--- config.mk ---
export PLATFORM = asap7
export DESIGN_NAME = cache_fill_ctrl_flat
export DESIGN_NICKNAME = d
export VERILOG_FILES = /design/src/rtl/cache_fill_ctrl_if.sv /design/src/rtl/cache_fill_ctrl.sv /design/src/flat_wrapper.sv
export SDC_FILE = /design/constraint.sdc
export NUM_CORES = 1
export LEC_CHECK = 0
export ABC_CLOCK_PERIOD_IN_PS = 425
export BUFFER_PORTS_ARGS = -buffer_cell BUFx2_ASAP7_75t_R
export CORE_MARGIN = 1
export CORE_UTILIZATION = 55
export CORNER = TC
export CTS_CLUSTER_SIZE = 24
export DETAILED_ROUTE_END_ITERATION = 16
export GPL_ROUTABILITY_DRIVEN = 0
export PLACE_DENSITY_LB_ADDON = 0.05
export REMOVE_ABC_BUFFERS = 1
export SLEW_MARGIN = 10
export SYNTH_ARGS = -nofsm -noshare
export SYNTH_HDL_FRONTEND = slang
export SYNTH_SLANG_ARGS = --single-unit
export TNS_END_PERCENT = 10
--- constraint.sdc ---
# times in ps, capacitances in fF
create_clock -name clk -period 425 [get_ports clk]
set_clock_uncertainty 10 [all_clocks]
set_input_delay 63.75 -clock clk [delete_from_list [all_inputs] [get_ports clk]]
set_output_delay 63.75 -clock clk [all_outputs]
set_load 2 [all_outputs]
--- src/rtl/cache_fill_ctrl_if.sv ---
`default_nettype none
// +----------------------------------------------------------------------------+
// | cache_fill_ctrl_if : CPU, determine_hit and memory signals of the fill ctrl |
// | Rev 1.0                                                                    |
// +----------------------------------------------------------------------------+
interface cache_fill_ctrl_if #(
  parameter int D_WIDTH = 8,
  parameter int A_WIDTH = 8
);
  logic                   req;
  logic [A_WIDTH-1:0]     addr;
  logic                   hit;
  logic [1:0]             sel;
  logic [4*A_WIDTH-1:0]   tag_out;
  logic [3:0]             valid_out;
  logic                   ready;
  logic                   rvalid;
  logic [D_WIDTH-1:0]     rdata;
  logic                   mem_req;
  logic [A_WIDTH-1:0]     mem_addr;
  logic                   mem_ack;
  logic [D_WIDTH-1:0]     mem_data;

  modport master (
    output req, addr, hit, sel, mem_ack, mem_data,
    input  tag_out, valid_out, ready, rvalid, rdata, mem_req, mem_addr
  );

  modport slave (
    input  req, addr, hit, sel, mem_ack, mem_data,
    output tag_out, valid_out, ready, rvalid, rdata, mem_req, mem_addr
  );
endinterface
`default_nettype wire

--- src/rtl/cache_fill_ctrl.sv ---
`default_nettype none
// +----------------------------------------------------------------------------+
// | cache_fill_ctrl : 4-entry fully-associative read cache fill controller      |
// | with LRU replacement. Optional hit/miss counters under CACHE_STATS_EN.      |
// | Rev 1.0                                                                    |
// +----------------------------------------------------------------------------+
module cache_fill_ctrl #(
  parameter int D_WIDTH = 8,
  parameter int A_WIDTH = 8
) (
  input  logic clk,
  input  logic rst_n,
`ifdef CACHE_STATS_EN
  output logic [7:0] hit_cnt,
  output logic [7:0] miss_cnt,
`endif
  cache_fill_ctrl_if.slave bus
);

  typedef enum logic [1:0] {IDLE = 2'd0, FETCH = 2'd1, FILL = 2'd2} state_t;

  state_t                       state_q, state_d;
  logic [3:0][A_WIDTH-1:0]      tag_q, tag_d;
  logic [3:0]                   valid_q, valid_d;
  logic [3:0][D_WIDTH-1:0]      data_q, data_d;
  logic [3:0][1:0]              cnt_q, cnt_d;
  logic [1:0]                   victim_q, victim_d;
  logic [A_WIDTH-1:0]           mem_addr_q, mem_addr_d;
  logic                         mem_req_q, mem_req_d;
  logic [D_WIDTH-1:0]           fill_buf_q, fill_buf_d;
  logic [D_WIDTH-1:0]           rdata_q, rdata_d;
  logic                         rvalid_q, rvalid_d;
  logic [1:0]                   victim_w;

  // Most-recently-used entry becomes 3; entries above its old rank move down one.
  function automatic logic [3:0][1:0] lru_touch(input logic [3:0][1:0] c,
                                                input logic [1:0] idx);
    logic [3:0][1:0] res;
    res = c;
    for (int j = 0; j < 4; j++) begin
      if (c[j] > c[idx]) res[j] = c[j] - 2'd1;
    end
    res[idx] = 2'd3;
    return res;
  endfunction

  // Lowest invalid entry wins over the LRU entry (cnt==0).
  always_comb begin
    victim_w = 2'd0;
    for (int i = 0; i < 4; i++) begin
      if (cnt_q[i] == 2'd0) victim_w = 2'(i);
    end
    for (int i = 3; i >= 0; i--) begin
      if (!valid_q[i]) victim_w = 2'(i);
    end
  end

  always_comb begin
    state_d    = state_q;
    tag_d      = tag_q;
    valid_d    = valid_q;
    data_d     = data_q;
    cnt_d      = cnt_q;
    victim_d   = victim_q;
    mem_addr_d = mem_addr_q;
    mem_req_d  = mem_req_q;
    fill_buf_d = fill_buf_q;
    rdata_d    = rdata_q;
    rvalid_d   = 1'b0;
    case (state_q)
      IDLE: begin
        if (bus.req) begin
          if (bus.hit) begin
            rdata_d  = data_q[bus.sel];
            rvalid_d = 1'b1;
            cnt_d    = lru_touch(cnt_q, bus.sel);
          end else begin
            mem_addr_d = bus.addr;
            victim_d   = victim_w;
            mem_req_d  = 1'b1;
            state_d    = FETCH;
          end
        end
      end
      FETCH: begin
        if (bus.mem_ack) begin
          fill_buf_d = bus.mem_data;
          mem_req_d  = 1'b0;
          state_d    = FILL;
        end
      end
      FILL: begin
        tag_d[victim_q]   = mem_addr_q;
        data_d[victim_q]  = fill_buf_q;
        valid_d[victim_q] = 1'b1;
        cnt_d             = lru_touch(cnt_q, victim_q);
        rdata_d           = fill_buf_q;
        rvalid_d          = 1'b1;
        state_d           = IDLE;
      end
      default: state_d = IDLE;
    endcase
  end

  always_ff @(posedge clk or negedge rst_n) begin
    if (!rst_n) begin
      state_q    <= IDLE;
      tag_q      <= '0;
      valid_q    <= '0;
      data_q     <= '0;
      cnt_q      <= {2'd3, 2'd2, 2'd1, 2'd0};
      victim_q   <= 2'd0;
      mem_addr_q <= '0;
      mem_req_q  <= 1'b0;
      fill_buf_q <= '0;
      rdata_q    <= '0;
      rvalid_q   <= 1'b0;
    end else begin
      state_q    <= state_d;
      tag_q      <= tag_d;
      valid_q    <= valid_d;
      data_q     <= data_d;
      cnt_q      <= cnt_d;
      victim_q   <= victim_d;
      mem_addr_q <= mem_addr_d;
      mem_req_q  <= mem_req_d;
      fill_buf_q <= fill_buf_d;
      rdata_q    <= rdata_d;
      rvalid_q   <= rvalid_d;
    end
  end

  assign bus.tag_out   = tag_q;
  assign bus.valid_out = valid_q;
  assign bus.ready     = (state_q == IDLE);
  assign bus.rvalid    = rvalid_q;
  assign bus.rdata     = rdata_q;
  assign bus.mem_req   = mem_req_q;
  assign bus.mem_addr  = mem_addr_q;

`ifdef CACHE_STATS_EN
  logic [7:0] hit_cnt_q, hit_cnt_d;
  logic [7:0] miss_cnt_q, miss_cnt_d;

  always_comb begin
    hit_cnt_d  = hit_cnt_q;
    miss_cnt_d = miss_cnt_q;
    if (state_q == IDLE && bus.req) begin
      if (bus.hit) begin
        if (hit_cnt_q != 8'hFF) hit_cnt_d = hit_cnt_q + 8'd1;
      end else begin
        if (miss_cnt_q != 8'hFF) miss_cnt_d = miss_cnt_q + 8'd1;
      end
    end
  end

  always_ff @(posedge clk or negedge rst_n) begin
    if (!rst_n) begin
      hit_cnt_q  <= 8'd0;
      miss_cnt_q <= 8'd0;
    end else begin
      hit_cnt_q  <= hit_cnt_d;
      miss_cnt_q <= miss_cnt_d;
    end
  end

  assign hit_cnt  = hit_cnt_q;
  assign miss_cnt = miss_cnt_q;
`endif

endmodule
`default_nettype wire

--- src/flat_wrapper.sv ---
// flat-port wrapper written by rule: the top's interface ports become plain ports
module cache_fill_ctrl_flat 
#(
  parameter int D_WIDTH = 8,
  parameter int A_WIDTH = 8
)
  (clk, rst_n, bus_req, bus_addr, bus_hit, bus_sel, bus_mem_ack, bus_mem_data, bus_tag_out, bus_valid_out, bus_ready, bus_rvalid, bus_rdata, bus_mem_req, bus_mem_addr);
  cache_fill_ctrl_if #(.D_WIDTH(D_WIDTH), .A_WIDTH(A_WIDTH)) bus_i ();
  input  logic clk;
  input  logic rst_n;
  input wire logic [$bits(bus_i.req)-1:0] bus_req;
  input wire logic [$bits(bus_i.addr)-1:0] bus_addr;
  input wire logic [$bits(bus_i.hit)-1:0] bus_hit;
  input wire logic [$bits(bus_i.sel)-1:0] bus_sel;
  input wire logic [$bits(bus_i.mem_ack)-1:0] bus_mem_ack;
  input wire logic [$bits(bus_i.mem_data)-1:0] bus_mem_data;
  output wire logic [$bits(bus_i.tag_out)-1:0] bus_tag_out;
  output wire logic [$bits(bus_i.valid_out)-1:0] bus_valid_out;
  output wire logic [$bits(bus_i.ready)-1:0] bus_ready;
  output wire logic [$bits(bus_i.rvalid)-1:0] bus_rvalid;
  output wire logic [$bits(bus_i.rdata)-1:0] bus_rdata;
  output wire logic [$bits(bus_i.mem_req)-1:0] bus_mem_req;
  output wire logic [$bits(bus_i.mem_addr)-1:0] bus_mem_addr;
  assign bus_i.req = bus_req;
  assign bus_i.addr = bus_addr;
  assign bus_i.hit = bus_hit;
  assign bus_i.sel = bus_sel;
  assign bus_i.mem_ack = bus_mem_ack;
  assign bus_i.mem_data = bus_mem_data;
  assign bus_tag_out = bus_i.tag_out;
  assign bus_valid_out = bus_i.valid_out;
  assign bus_ready = bus_i.ready;
  assign bus_rvalid = bus_i.rvalid;
  assign bus_rdata = bus_i.rdata;
  assign bus_mem_req = bus_i.mem_req;
  assign bus_mem_addr = bus_i.mem_addr;
  cache_fill_ctrl #(.D_WIDTH(D_WIDTH), .A_WIDTH(A_WIDTH)) u_core (.clk(clk), .rst_n(rst_n), .bus(bus_i));
endmodule
Word level (Yosys, flattened, before mapping). Cells that the tools add are included.

Flip-flop bits (word level): 106. Latch bits: 0. RAM bits: 0. Memory bits (read-only): 0. Input port bits: 23. Output and inout port bits: 55. Word-level logic and storage cells: 123. Memories kept: 0.

Add/sub/neg operators: 4. $mul: 0. Div/mod/pow operators: 0. Order comparisons: 12. Equality and inequality tests: 6. Shift-type cells: 0. Muxes and demuxes: 64. Bitwise gates (word level): 4. Reductions and logical operators: 13.

Operator list (number): $mux 2 (37); $bwmux 32 (2); $mux 8 (6); $pmux 8 s2 (2); $bmux 8 s2 (1); $demux 8 s2 (1); $gt 2x2->1 (8); $or 8x8->8 (2); $reduce_and 3->1 (3); $bmux 2 s2 (2); $demux 2 s2 (2); $logic_not 2->1 (4); $ne 2x2->1 const B (4); $sub 2x1->2 const B (4); $mux 1 (7); $lt 2x3->1 const B (2); $ge 2x1->1 const B (2); $or 4x4->4 (1); $pmux 1 s2 (2); $pmux 2 s2 (1); $reduce_and 4->1 (1); $reduce_bool 2->1 (2); $demux 1 s2 (1); $eq 2x1->1 const B (1); other kinds (4) (5).

Longest topological paths before layout. Gate-level depths: netlist of run 1.

Word-level depth: 11. Gate-level depth with buffers: 8. Gate-level depth less buffers: 7.

Worst setup path before layout of run 1. No wires, ideal clock.

Kind: register to register. Start point: reg u_core.victim_q[1]. End point: reg u_core.cnt_q[4] (netlist bit). Setup time: 8.5 ps. Arrival time: 275.2 ps. Path slack: 131.3 ps. Cell stages (with the launch flop): 7. Clock period less this slack: 293.7 ps. Cells stage by stage: DFFASRHQNx1 > BUFx3 > OA211x2 > AO21x1 > OA211x2 > OR3x1 > OA211x2.

Longest elaborated chain between the ends: 7.

RTL lines: start: declaration (RTL line cache_fill_ctrl.sv:27) `logic [1:0] victim_q, victim_d;`; start signal: assignment (RTL line cache_fill_ctrl.sv:124) `victim_q <= victim_d;`; $bmux 2 s2 (RTL line cache_fill_ctrl.sv:41) `if (c[j] > c[idx]) res[j] = c[j] - 2'd1;`; $mux 2 (not written as such) (RTL line cache_fill_ctrl.sv:41); $gt 2x2->1 (RTL line cache_fill_ctrl.sv:41); $mux 2 (RTL line cache_fill_ctrl.sv:41); $mux 2 (RTL line cache_fill_ctrl.sv:70) `case (state_q)`; $or 8x8->8 (no source line) *; $pmux 8 s2 * (RTL line cache_fill_ctrl.sv:70); end signal: assignment (RTL line cache_fill_ctrl.sv:111) `cnt_q <= {2'd3, 2'd2, 2'd1, 2'd0};`; end signal: assignment (RTL line cache_fill_ctrl.sv:123) `cnt_q <= cnt_d;`; end: declaration (RTL line cache_fill_ctrl.sv:26) `logic [3:0][1:0] cnt_q, cnt_d;`.

Every way passes the cells marked *; elsewhere a longest branch is shown, timed or not. The select of a mux whose other input is x is not followed. A chain may end at the register's enable or synchronous reset.

Worst setup path in the final report of run 1.
Start point: reg u_core.victim_q[1]. End point: reg u_core.tag_q, in the netlist u_core.bus.tag_out[22].

Longest elaborated chain between the ends: 5.

RTL lines: $lt 2x3->1 (not written as such) / $ge 2x1->1 (equally long branches) (RTL line cache_fill_ctrl.sv:93) `tag_d[victim_q] = mem_addr_q;`; $logic_and 1x1->1 (not written as such) (RTL line cache_fill_ctrl.sv:93); $mux 8 (not written as such) (RTL line cache_fill_ctrl.sv:93); $demux 8 s2 * (RTL line cache_fill_ctrl.sv:93); $bwmux 32 * (RTL line cache_fill_ctrl.sv:93); end signal: assignment (RTL line cache_fill_ctrl.sv:120) `tag_q <= tag_d;`; end: declaration (RTL line cache_fill_ctrl.sv:23) `logic [3:0][A_WIDTH-1:0] tag_q, tag_d;`.

Every way passes the cells marked *; elsewhere a longest branch is shown, timed or not.

==> reports/results.md, run 1 <==
## Clock tree
* insertion delay to the later sink of the worst-skew pair: 68 ps
* Clk Tree Root Cell: BUFx4_ASAP7_75t_R
* Clock transition at path regs: 31 ps
* number of buffers added for setup after CTS: 0
* number of buffers between clock root and the deepest sink: 2
* CTS sink cnt: 106
* TritonCTS clock tree: built
* CTS buffer count: 9
* count of H-tree levels built during CTS: 3
* Resize count post-CTS: 0

## Critical path
* crit path buf inv count: 2
* data required time at the worst endpoint: 467 ps
* crit path max-delay cell type: DFFASRHQNx1_ASAP7_75t_R
* critical path's largest stage delay: 109 ps
* ordered cell list for the critical path: INVx1, AND3x1, BUFx3, OA21x2
* Data arrival, critical path: 375 ps
* kind of cell adding the most delay to the critical path: flip-flops
* critical-path maximum fanout: 14
* Reg2Reg Setup Slack: 92 ps
* Worst setup EP type: register
* Worst Path Class, Setup: register to register
* startpoint types: register

## Die
* count of pins on the block boundary: 78
* Horiz. Die Dim: 14.0 um
* core footprint: 142 um^2
* starting density of the core: 55.6%
* count of standard-cell rows: 44
* Die Outline Area: 195 um^2
* vertical die dimension: 14.0 um

## STA
* slew at the pin closest to its max-slew limit: 184 ps
* least setup slack across all paths after layout: 92.2 ps
* highest clock rate: 3000 MHz
* Period minus WS final: 333 ps
* # setup viols final: 0
* crit share post-route: 78.3%
* final hold violations: 0
* count of pins over their slew limit: 0
* setup repair after global routing missed its margin: no
* normalized max-slew margin: 42.4%
* Setup TNS Final: 0 ps

## Route
* routed via count: 5,498
* routed length per placed instance: 1.98 um
* number of detailed-route iterations in the first pass: 3
* initial DRC count: 160
* wl on M2: 582 um
* count of antenna-violating nets left after detailed routing: 0
* residual DRC count: 0
* Routed M3 length: 820 um
* M4 WL: 176 um
* Avg Vias per Cell: 6.73
* final routed wirelength across all metal layers: 1.62 mm

## Logic synthesis
* count of unique library cells instantiated by Yosys: 29
* share of the synthesized area in the top cell type: 51.0%
* most used flip-flop cell after synthesis: DFFASRHQNx1_ASAP7_75t_R
* number of storage elements in the synthesis netlist: 106
* sequential-to-total area share from yosys stat: 51.0%
* largest area contributor in the synthesized netlist: DFFASRHQNx1_ASAP7_75t_R
* combined area of all synthesized cells: 78.8 um^2
* yosys warns: 1
* post-synthesis area per instance: 0.145 um^2
* cells after synthesis: 544
* async set-reset flop share out of synthesis: 100%
* most area-consuming cells after synthesis: DFFASRHQNx1_ASAP7_75t_R 51%, OA21x2_ASAP7_75t_R 7.1%, NAND2x1_ASAP7_75t_R 5.9%

## Place
* worst setup slack after placement: 100 ps
* number of buffers inserted by port buffering: 77
* total instance count after detailed placement: 795
* total cell area at the placement stage: 90.2 um^2
* half-perimeter wire length after detailed placement: 1.15 mm

## Global routing
* vias in the first global route: 5,189
* wire length of the first global-routing pass: 2.58 mm
* maximum number of pins on one net before global-route repair: 56
* all-layer global routing usage: 10.5%
* global-route congestion overflow total: 0

## Finish
* NumNets Final: 748
* summed area of non-filler cells in the final layout: 92.6 um^2
* P&R area growth vs syn: 17.6%
* fraction of layout instances using a drive strength above 1: 35.4%
* Finished Core Util: 65.3%
* Ant. Diodes: 0
* count of non-filler cells in the finished layout: 817

## Pwr
* Pwr Density: 14,200 nW/um^2
* leakage power of the design: 0.0610 uW
* peak supply drop: 3230 uV

## Outcome
* result of the run: finished clean

## Worst hold path
* worst hold-check path type: primary input to async pin

## Run
* maxcap violations: 0

synthesized netlist by cell type, drive strengths merged, types with 8 or more instances:
| library cell | count |
|---|---|
| AND2 | 51 |
| AND3 | 16 |
| AO21 | 50 |
| AOI21 | 28 |
| BUF | 30 |
| DFFASRHQN | 106 |
| INV | 81 |
| NAND2 | 53 |
| NOR2 | 12 |
| OA21 | 55 |
| OA211 | 10 |
| OA222 | 8 |
| OR2 | 11 |
layout by cell type, fill, tap and decap left out, types with 3 or more instances in the layout:
cell	n
AND2x2_ASAP7_75t_R	51
AND3x1_ASAP7_75t_R	16
AO21x1_ASAP7_75t_R	49
AO221x1_ASAP7_75t_R	3
AOI21x1_ASAP7_75t_R	28
AOI22x1_ASAP7_75t_R	3
BUFx2_ASAP7_75t_R	83
BUFx3_ASAP7_75t_R	9
BUFx4_ASAP7_75t_R	9
BUFx6f_ASAP7_75t_R	3
DFFASRHQNx1_ASAP7_75t_R	106
INVx1_ASAP7_75t_R	78
MAJx2_ASAP7_75t_R	5
NAND2x1_ASAP7_75t_R	53
NOR2x1_ASAP7_75t_R	12
OA211x2_ASAP7_75t_R	10
OA21x2_ASAP7_75t_R	55
OA222x2_ASAP7_75t_R	8
OAI21x1_ASAP7_75t_R	6
OR2x2_ASAP7_75t_R	11
OR3x1_ASAP7_75t_R	7
TIEHIx1_ASAP7_75t_R	106
worst reg2reg max path: stages, from the launching register on:
cell and delay [ps]:
DFFASRHQNx1_ASAP7_75t_R 109, INVx1_ASAP7_75t_R 49, AND3x1_ASAP7_75t_R 66, BUFx3_ASAP7_75t_R 52
OA21x2_ASAP7_75t_R 31
area by class of cell:
class / instances / area, um^2
Fill cell: 762 / 49.2
Sequential cell: 106 / 40.2
Multi-Input combinational cell: 326 / 32.4
Timing Repair Buffer: 95 / 7.28
Tie cell: 106 / 4.64
Inverter: 81 / 3.60
Tap cell: 88 / 2.57
Clock buffer: 11 / 1.30
Clock inverter: 4 / 0.612
where the power goes:
group | switching [uW] | internal [uW] | total [uW]
Sequential | 120 | 477 | 597
Clock | 101 | 62.1 | 163
Combinational | 267 | 291 | 559
Total | 489 | 830 | 1320
through the flow:
stage / hold WS, ps / total power [uW]
2_1_floorplan: 27.1 / 1020
3_3_place_gp: 46.2 / 1150
3_5_place_dp: 46.6 / 1160
4_1_cts: 0.116 / 1320
5_1_grt: 8.42 / 1370
6_report: 10.6 / 1320
metal layers:
layer	share of wire [%]	GRT usage (%)	up-vias
M7	0	0	-
M3	51	21.4	366
M2	36	24.0	3055
M6	0	0	0
M1	-	-	2033
M4	11	3.66	44
M5	2.4	2.22	0
final timing paths:
path | from | to | cells after the start
max | u_core.victim_q[1] | u_core.bus.tag_out[22] | 4
max in group asynchronous | rst_n | u_core.bus.valid_out[2] | 2
min | rst_n | u_core.cnt_q[4] | 1
min in group clk | bus_addr[7] | u_core.bus.mem_addr[7] | 3
max reg2reg | u_core.victim_q[1] | u_core.bus.tag_out[22] | 4
min reg2reg | u_core.data_q[24] | u_core.data_q[24] | 1
sequential cells by signal, summed over array words and instances (netlist names):
name	cells
u_core.bus.rvalid	1
u_core.cnt_q	8
u_core.bus.rdata	8
u_core.fill_buf_q	8
u_core.bus.tag_out	32
u_core.victim_q	2
u_core.bus.mem_req	1
u_core.bus.mem_addr	8
u_core.bus.valid_out	4
u_core.state_q	2
u_core.data_q	32
cells by family after synthesis:
group / after synthesis / synth area share [%]
other: 1 / 0.0555
AND/OR/NAND/NOR: 152 / 16.9
adder cells (fa/ha/maj): 5 / 0.833
AO/OA/AOI/OAI: 169 / 23.4
flip-flops: 106 / 51.0
buffers and inverters: 111 / 7.76
repair_timing:
item,in CTS,in global routing
setup endpoints to repair,0,0
hold endpoints to repair,2,5
hold buffers,2,5
(Power assumes the default switching activity.)
==> run 2, diff against run 1 <==
ABC_AREA = 1   (was default)
ABC_CLOCK_PERIOD_IN_PS = 270   (was 425)
CORE_UTILIZATION = 53   (was 55)
clock period = 270 ps   (was 425 ps; I/O delays follow)
==> run 2 against run 1 <==
Effect of this change: clock-buffer cell count rose by 1; synthesized cell count rose by 7.7%; combinational power rose by 90%; register-to-register slack got worse by 89 ps; critical path type unchanged; synthesized area rose by 4.1%; largest power group is now combinational logic; fmax rose by 25%; clock power rose by 61%; sequential share of layout area fell by 3.8 points; hold slack got worse by 6.3 ps; non-clock buffer count rose by 64.
==> reports/results.md, run 2 <==
## STA
* Setup TNS Final: 0 ps, unchanged
* highest clock rate: 3750 MHz, was 3000 MHz
* crit share post-route: 98.8%, was 78.3%
* setup repair after global routing missed its margin: yes, was no
* count of pins over their slew limit: 0, unchanged
* Period minus WS final: 267 ps, was 333 ps
* final hold violations: 0, unchanged
* worst hold slack: 4.33 ps, was 10.6 ps
* slew at the pin closest to its max-slew limit: 91.8 ps, was 184 ps
* # setup viols final: 0, unchanged
* normalized max-slew margin: 71.3%, was 42.4%

## Critical path
* reg-to-reg critical path startpoint: u_core.victim_q[0], was u_core.victim_q[1]
* Data arrival, critical path: 308 ps, was 375 ps
* FF-to-FF End: u_core.cnt_q[0], was u_core.bus.tag_out[22]
* critical-path maximum fanout: 8, was 14
* Reg2Reg Setup Slack: 3 ps, was 92 ps
* Worst setup EP type: register, unchanged
* data required time at the worst endpoint: 312 ps, was 467 ps
* startpoint types: register, unchanged
* Worst Path Class, Setup: register to register, unchanged
* number of cells on the worst reg-to-reg path: 10, was 4

## Finish
* NumNets Final: 855, was 748
* Ant. Diodes: 0, unchanged
* fraction of layout instances using a drive strength above 1: 26.6%, was 35.4%
* most frequent cells in the layout: 106 x DFFASRHQNx1_ASAP7_75t_R, 106 x TIEHIx1_ASAP7_75t_R, 105 x BUFx2_ASAP7_75t_R, was 106 x DFFASRHQNx1_ASAP7_75t_R, 106 x TIEHIx1_ASAP7_75t_R, 83 x BUFx2_ASAP7_75t_R
* count of non-filler cells in the finished layout: 927, was 817
* P&R area growth vs syn: 23.8%, was 17.6%
* summed area of non-filler cells in the final layout: 102 um^2, was 92.6 um^2

## Route
* number of detailed-route iterations in the first pass: 3, unchanged
* routed via count: 6,027, was 5,498
* routed length per placed instance: 1.93 um, was 1.98 um
* initial DRC count: 120, was 160
* count of antenna-violating nets left after detailed routing: 0, unchanged
* residual DRC count: 0, unchanged
* final routed wirelength across all metal layers: 1.79 mm, was 1.62 mm
* Avg Vias per Cell: 6.50, was 6.73

## Pwr
* Sw Ratio: 42.0%, was 37.1%
* clock power share: 12.5%, was 12.4%
* net load switching power: 878 uW, was 489 uW
* peak supply drop: 5480 uV, was 3230 uV
* Tot Pwr: 2090 uW, was 1320 uW
* portion of total power attributed to combinational logic: 50.5%, was 42.4%
* internal power component: 1210 uW, was 830 uW
* Pwr Density: 20,600 nW/um^2, was 14,200 nW/um^2
* share of power burned in registers: 36.9%, was 45.3%
* leakage power of the design: 0.0709 uW, was 0.0610 uW

## Logic synthesis
* XOR/XNOR Fraction of Synth Area: 0%, unchanged
* most numerous cell in the Yosys netlist: DFFASRHQNx1_ASAP7_75t_R, unchanged
* sequential-to-total area share from yosys stat: 49.0%, was 51.0%
* most used flip-flop cell after synthesis: DFFASRHQNx1_ASAP7_75t_R, unchanged
* share of the synthesized area in the top cell type: 49.0%, was 51.0%
* count of unique library cells instantiated by Yosys: 30, was 29
* number of storage elements in the synthesis netlist: 106, unchanged
* Simple-Gate Fraction of Synth Area: 18.4%, was 16.9%
* largest area contributor in the synthesized netlist: DFFASRHQNx1_ASAP7_75t_R, unchanged
* cell types with the highest counts after synthesis: 106 x DFFASRHQNx1_ASAP7_75t_R, 96 x INVx1_ASAP7_75t_R, 94 x AO21x1_ASAP7_75t_R, 84 x NOR2x1_ASAP7_75t_R, 46 x OAI21x1_ASAP7_75t_R, was 106 x DFFASRHQNx1_ASAP7_75t_R, 78 x INVx1_ASAP7_75t_R, 55 x OA21x2_ASAP7_75t_R, 53 x NAND2x1_ASAP7_75t_R, 51 x AND2x2_ASAP7_75t_R
* combined area of all synthesized cells: 82.0 um^2, was 78.8 um^2
* most area-consuming cells after synthesis: DFFASRHQNx1_ASAP7_75t_R 49%, AO21x1_ASAP7_75t_R 10%, NOR2x1_ASAP7_75t_R 9.0%, was DFFASRHQNx1_ASAP7_75t_R 51%, OA21x2_ASAP7_75t_R 7.1%, NAND2x1_ASAP7_75t_R 5.9%
* post-synthesis compound-gate area fraction: 22.7%, was 23.4%
* post-synthesis area per instance: 0.140 um^2, was 0.145 um^2
* async set-reset flop share out of synthesis: 100%, unchanged
* adder and majority gate portion of the synthesized area: 0%, was 0.833%
* yosys warns: 1, unchanged
* combinational family with the most area after synthesis: compound AO/OA/AOI/OAI gates, unchanged
* cells after synthesis: 586, was 544

## Run
* maxcap violations: 0, unchanged

## Worst hold path
* endpoint with the worst hold slack: u_core.fill_buf_q[3]
* worst hold-check path type: primary input to register, was primary input to async pin
* Hold Crit Start: bus_mem_data[3]
* cell depth of the worst hold path: 4

## Global routing
* vias in the first global route: 5,603, was 5,189
* maximum number of pins on one net before global-route repair: 41, was 56
* global-route congestion overflow total: 0, unchanged
* wire length of the first global-routing pass: 2.82 mm, was 2.58 mm
* all-layer global routing usage: 10.6%, was 10.5%

## Die
* vertical die dimension: 14.4 um, was 14.0 um
* count of pins on the block boundary: 78, unchanged
* core footprint: 150 um^2, was 142 um^2
* count of standard-cell rows: 45, was 44
* Horiz. Die Dim: 14.4 um, was 14.0 um
* Die Outline Area: 209 um^2, was 195 um^2
* starting density of the core: 54.6%, was 55.6%

## Clock tree
* Clk Tree Root Cell: BUFx4_ASAP7_75t_R, unchanged
* insertion delay to the later sink of the worst-skew pair: 70 ps, was 68 ps
* CTS buffer count: 9, unchanged
* Clock transition at path regs: 34 ps, was 31 ps
* count of H-tree levels built during CTS: 3, unchanged
* CTS sink cnt: 106, unchanged
* number of buffers between clock root and the deepest sink: 2, unchanged
* TritonCTS clock tree: built, unchanged

## Place
* total cell area at the placement stage: 96.2 um^2, was 90.2 um^2
* half-perimeter wire length after detailed placement: 1.26 mm, was 1.15 mm
* number of buffers inserted by port buffering: 77, unchanged
* total instance count after detailed placement: 871, was 795

## Outcome
* result of the run: finished clean, unchanged

run 2: cell count changes after synthesis, moves of 18 or more:
cell,delta
AND2x2_ASAP7_75t_R,-37
AO21x1_ASAP7_75t_R,+45
AOI21x1_ASAP7_75t_R,-19
INVx1_ASAP7_75t_R,+18
NAND2x1_ASAP7_75t_R,-37
NOR2x1_ASAP7_75t_R,+72
OA21x2_ASAP7_75t_R,-51
OAI21x1_ASAP7_75t_R,+40
run 2: cell families after synthesis:
kind of cell | after synthesis
AOI/OAI and AO/OA | 179
DFF | 106
and+or+nand+nor | 165
buffers and inverters | 135
other | 1
run 2: worst max path at each step:
stage	slack, ps	start	to
floorplan	-91	u_core.state_q[0]	u_core.cnt_q[7]
global placement	6	bus_sel[0]	u_core.cnt_q[6]
detailed placement	-1	bus_sel[0]	u_core.bus.rdata[7]
CTS	0.2	u_core.victim_q[0]	u_core.cnt_q[0]
global route	-6	u_core.victim_q[0]	u_core.cnt_q[0]
finish	3	u_core.victim_q[0]	u_core.cnt_q[0]
run 2: area by class of cell:
class                           count  area, um^2
Timing Repair Buffer              159        13.2
Fill cell                         828        48.7
Tap cell                           90        2.62
Sequential cell                   106        40.2
Multi-Input combinational cell    344        33.9
Inverter                          106        5.06
Clock inverter                      4       0.627
Clock buffer                       12        1.34
Tie cell                          106        4.64
run 2: timing repair:
item,in CTS,in global routing
setup buffers,0,11
hold endpoints to repair,64,0
resized for setup,0,5
hold buffers,29,0
cloned,0,0
pin swaps,1,7
setup endpoints to repair,1,14
run 2: metal layers:
metal | vias up | routed length (um) | share of wire [%] | GRT usage, %
M1 | 2259 | - | - | -
M2 | 3350 | 633 | 35 | 23.7
M3 | 360 | 931 | 52 | 22.6
M4 | 58 | 181 | 10 | 3.11
M5 | 0 | 44 | 2.5 | 2.18
M6 | 0 | 0 | 0 | 0
M7 | - | 0 | 0 | 0
run 2: metrics by stage:
step / worst slack [ps] / util [%]
floorplan: -91.4 / -
global placement: 5.83 / 64.0
detailed placement: -1.28 / 64.0
CTS: 0.166 / 66.7
global route: -6.42 / 67.6
finish: 3.17 / 67.6
run 2: worst max-delay path: stages (launching register included):
cell and delay [ps]:
DFFASRHQNx1_ASAP7_75t_R 63, BUFx6f_ASAP7_75t_R 26, INVx8_ASAP7_75t_R 12, NOR2x2_ASAP7_75t_R 10, OAI21x1_ASAP7_75t_R 16, NAND2x2_ASAP7_75t_R 29
BUFx6f_ASAP7_75t_R 26, AOI21x1_ASAP7_75t_R 10, NOR2x1_ASAP7_75t_R 15, OAI21x1_ASAP7_75t_R 12, OAI21x1_ASAP7_75t_R 15
run 2: power by group through the flow:
stage / clock network [uW] / logic [uW] / registers [uW]
after floorplan: 0 / 708 / 799
after global placement: 0 / 985 / 785
after detailed placement: 0 / 997 / 786
after CTS: 263 / 1010 / 772
after global routing: 275 / 1110 / 784
final: 262 / 1060 / 773
==> run 3, diff against run 2 <==
ABC_CLOCK_PERIOD_IN_PS = 310   (was 270)
CORE_UTILIZATION = 55   (was 53)
clock period = 310 ps   (was 270 ps; I/O delays follow)
==> run 3 against run 2 <==
Effect of this change: first-iteration DRC count is 20% lower; utilization is 0.78 points higher; wire length is 4.7% lower; hold slack better by 6.5 ps; largest power group unchanged; highest routed layer unchanged.
==> reports/results.md, run 3 (synthesized netlist as in run 2, its figures left out) <==
## Pwr
* Pwr Density: 17,700 nW/um^2, was 20,600 nW/um^2
* Tot Pwr: 1740 uW, was 2090 uW
* peak supply drop: 4900 uV, was 5480 uV
* portion of total power attributed to combinational logic: 48.9%, was 50.5%
* clock power share: 12.5%, about the same
* internal power component: 995 uW, was 1210 uW
* Sw Ratio: 42.9%, was 42.0%
* share of power burned in registers: 38.6%, was 36.9%
* net load switching power: 748 uW, was 878 uW
* leakage power of the design: 0.0665 uW, was 0.0709 uW

## Critical path
* data required time at the worst endpoint: 351 ps, was 312 ps
* startpoint types: register, unchanged
* Worst Path Class, Setup: register to register, unchanged
* crit path max-delay cell type: DFFASRHQNx1_ASAP7_75t_R, unchanged
* ordered cell list for the critical path: INVx2, NOR2x2, INVx3, NOR2x2, BUFx3, NOR2x1, AO21x1, was BUFx6f, INVx8, NOR2x2, OAI21x1, NAND2x2, BUFx6f, AOI21x1, NOR2x1, OAI21x1, OAI21x1
* Critical Path Most Common Cell: NOR2x2_ASAP7_75t_R, was OAI21x1_ASAP7_75t_R
* critical-path maximum fanout: 16, was 8
* critical path's largest stage delay: 69 ps, was 63 ps
* Data arrival, critical path: 326 ps, was 308 ps
* Worst setup EP type: register, unchanged

## Route
* routed length per placed instance: 1.90 um, was 1.93 um
* final routed wirelength across all metal layers: 1.71 mm, was 1.79 mm
* routed via count: 5,902, was 6,027
* count of antenna-violating nets left after detailed routing: 0, unchanged
* initial DRC count: 96, was 120
* residual DRC count: 0, unchanged
* number of detailed-route iterations in the first pass: 4, was 3
* Avg Vias per Cell: 6.56, was 6.50

## Clock tree
* Resize count post-CTS: 0, unchanged
* TritonCTS clock tree: built, unchanged
* Clock transition at path regs: 33 ps, was 34 ps
* number of buffers between clock root and the deepest sink: 2, unchanged
* CTS buffer count: 9, unchanged
* CTS sink cnt: 106, unchanged
* insertion delay to the later sink of the worst-skew pair: 68 ps, was 70 ps
* Clk Tree Root Cell: BUFx4_ASAP7_75t_R, unchanged
* count of H-tree levels built during CTS: 3, unchanged

## STA
* normalized max-slew margin: 61.1%, was 71.3%
* Period minus WS final: 286 ps, was 267 ps
* # setup viols final: 0, unchanged
* setup repair after global routing missed its margin: no, was yes
* final hold violations: 0, unchanged
* crit share post-route: 92.1%, was 98.8%
* highest clock rate: 3500 MHz, was 3750 MHz
* slew at the pin closest to its max-slew limit: 124 ps, was 91.8 ps
* count of pins over their slew limit: 0, unchanged
* least setup slack across all paths after layout: 24.4 ps, was 3.17 ps

## Place
* worst setup slack after placement: 33.7 ps, was -1.28 ps
* number of buffers inserted by port buffering: 77, unchanged
* half-perimeter wire length after detailed placement: 1.23 mm, was 1.26 mm
* total cell area at the placement stage: 94.8 um^2, was 96.2 um^2

## Die
* count of standard-cell rows: 44, was 45
* Die Outline Area: 202 um^2, was 209 um^2
* core footprint: 144 um^2, was 150 um^2
* count of pins on the block boundary: 78, unchanged
* Horiz. Die Dim: 14.2 um, was 14.4 um
* vertical die dimension: 14.2 um, was 14.4 um
* starting density of the core: 56.8%, was 54.6%

## Finish
* summed area of non-filler cells in the final layout: 98.7 um^2, was 102 um^2
* Finished Core Util: 68.4%, was 67.6%
* P&R area growth vs syn: 20.3%, was 23.8%
* fraction of layout instances using a drive strength above 1: 23.9%, was 26.6%
* Ant. Diodes: 0, unchanged
* most frequent cells in the layout: 106 x DFFASRHQNx1_ASAP7_75t_R, 106 x TIEHIx1_ASAP7_75t_R, 104 x BUFx2_ASAP7_75t_R, was 106 x DFFASRHQNx1_ASAP7_75t_R, 106 x TIEHIx1_ASAP7_75t_R, 105 x BUFx2_ASAP7_75t_R
* NumNets Final: 830, was 855

## Global routing
* wire length of the first global-routing pass: 2.77 mm, was 2.82 mm
* all-layer global routing usage: 10.9%, was 10.6%
* vias in the first global route: 5,516, was 5,603
* global-route congestion overflow total: 0, unchanged
* maximum number of pins on one net before global-route repair: 42, was 41

## Run
* maxcap violations: 0, unchanged

## Worst hold path
* worst hold-check path type: primary input to async pin, was primary input to register

## Outcome
* result of the run: finished clean, unchanged

==> run 3: cell types whose count changed in the layout (fill, tap and decap cells not counted), moves of 2 or more <==
cell	before	now
BUFx3_ASAP7_75t_R	42	23
NOR2x2_ASAP7_75t_R	7	5
BUFx6f_ASAP7_75t_R	13	7
NOR2x1_ASAP7_75t_R	82	84
==> run 3: per-layer routing <==
layer / global-route usage [%] / wire [um] / vias to the layer above
M7: 0 / 0 / -
M6: 0 / 0 / 0
M5: 2.51 / 50 / 0
M4: 2.69 / 158 / 58
M3: 22.3 / 857 / 359
M2: 26.0 / 640 / 3276
M1: - / - / 2209
==> run 3: area by class of cell <==
cell class                 instances  area, um^2
clock buffer                      10        1.09
clock inverter                     6       0.787
sequential                       106        40.2
fill                             790        45.7
multi-input combinational        344        33.8
tie                              106        4.64
timing repair buffer             134        10.6
tap                               88        2.57
inverter                         106        5.04
==> run 3: timing repair <==
item,in CTS,in global routing
hold buffers,26,2
setup buffers,0,0
endpoints found under the hold margin,52,2
==> run 3: critical path, delay by kind of cell (launching register included) <==
| family | cells | cell delay (ps) |
|---|---|---|
| DFF | 1 | 69 |
| and+or+nand+nor | 3 | 76 |
| buffers and inverters | 3 | 89 |
| AOI/OAI and AO/OA | 1 | 17 |
==> run 3: worst paths after layout <==
path                            slack [ps]                    start  depth (start not counted)                       to
worst max-delay path                    24        u_core.state_q[0]                          7   u_core.bus.tag_out[31]
worst min-delay path                    11                    rst_n                          3       u_core.victim_q[1]
worst min register to register          47  u_core.bus.valid_out[3]                          1  u_core.bus.valid_out[3]
min in group clk                        11          bus_mem_data[0]                          4     u_core.fill_buf_q[0]
max in group asynchronous              176                    rst_n                          4   u_core.bus.tag_out[11]
worst max register to register          24        u_core.state_q[0]                          7   u_core.bus.tag_out[31]
==> run 3: power by group through the flow <==
| stage | clock network (uW) | registers, uW | logic, uW |
|---|---|---|---|
| after global placement | 0 | 684 | 836 |
| after detailed placement | 0 | 686 | 844 |
| final | 218 | 673 | 852 |
| after global routing | 231 | 682 | 897 |
| after CTS | 221 | 674 | 853 |
| after floorplan | 0 | 696 | 616 |
==> run 3: per-stage QoR <==
step / hold slack (ps) / cells / setup TNS (ps)
global route: 6.71 / 900 / 0
detailed placement: 46.6 / 856 / 0
floorplan: 9.83 / 662 / -1339
global placement: 46.2 / 856 / 0
finish: 10.8 / 900 / 0
CTS: 0.222 / 898 / 0
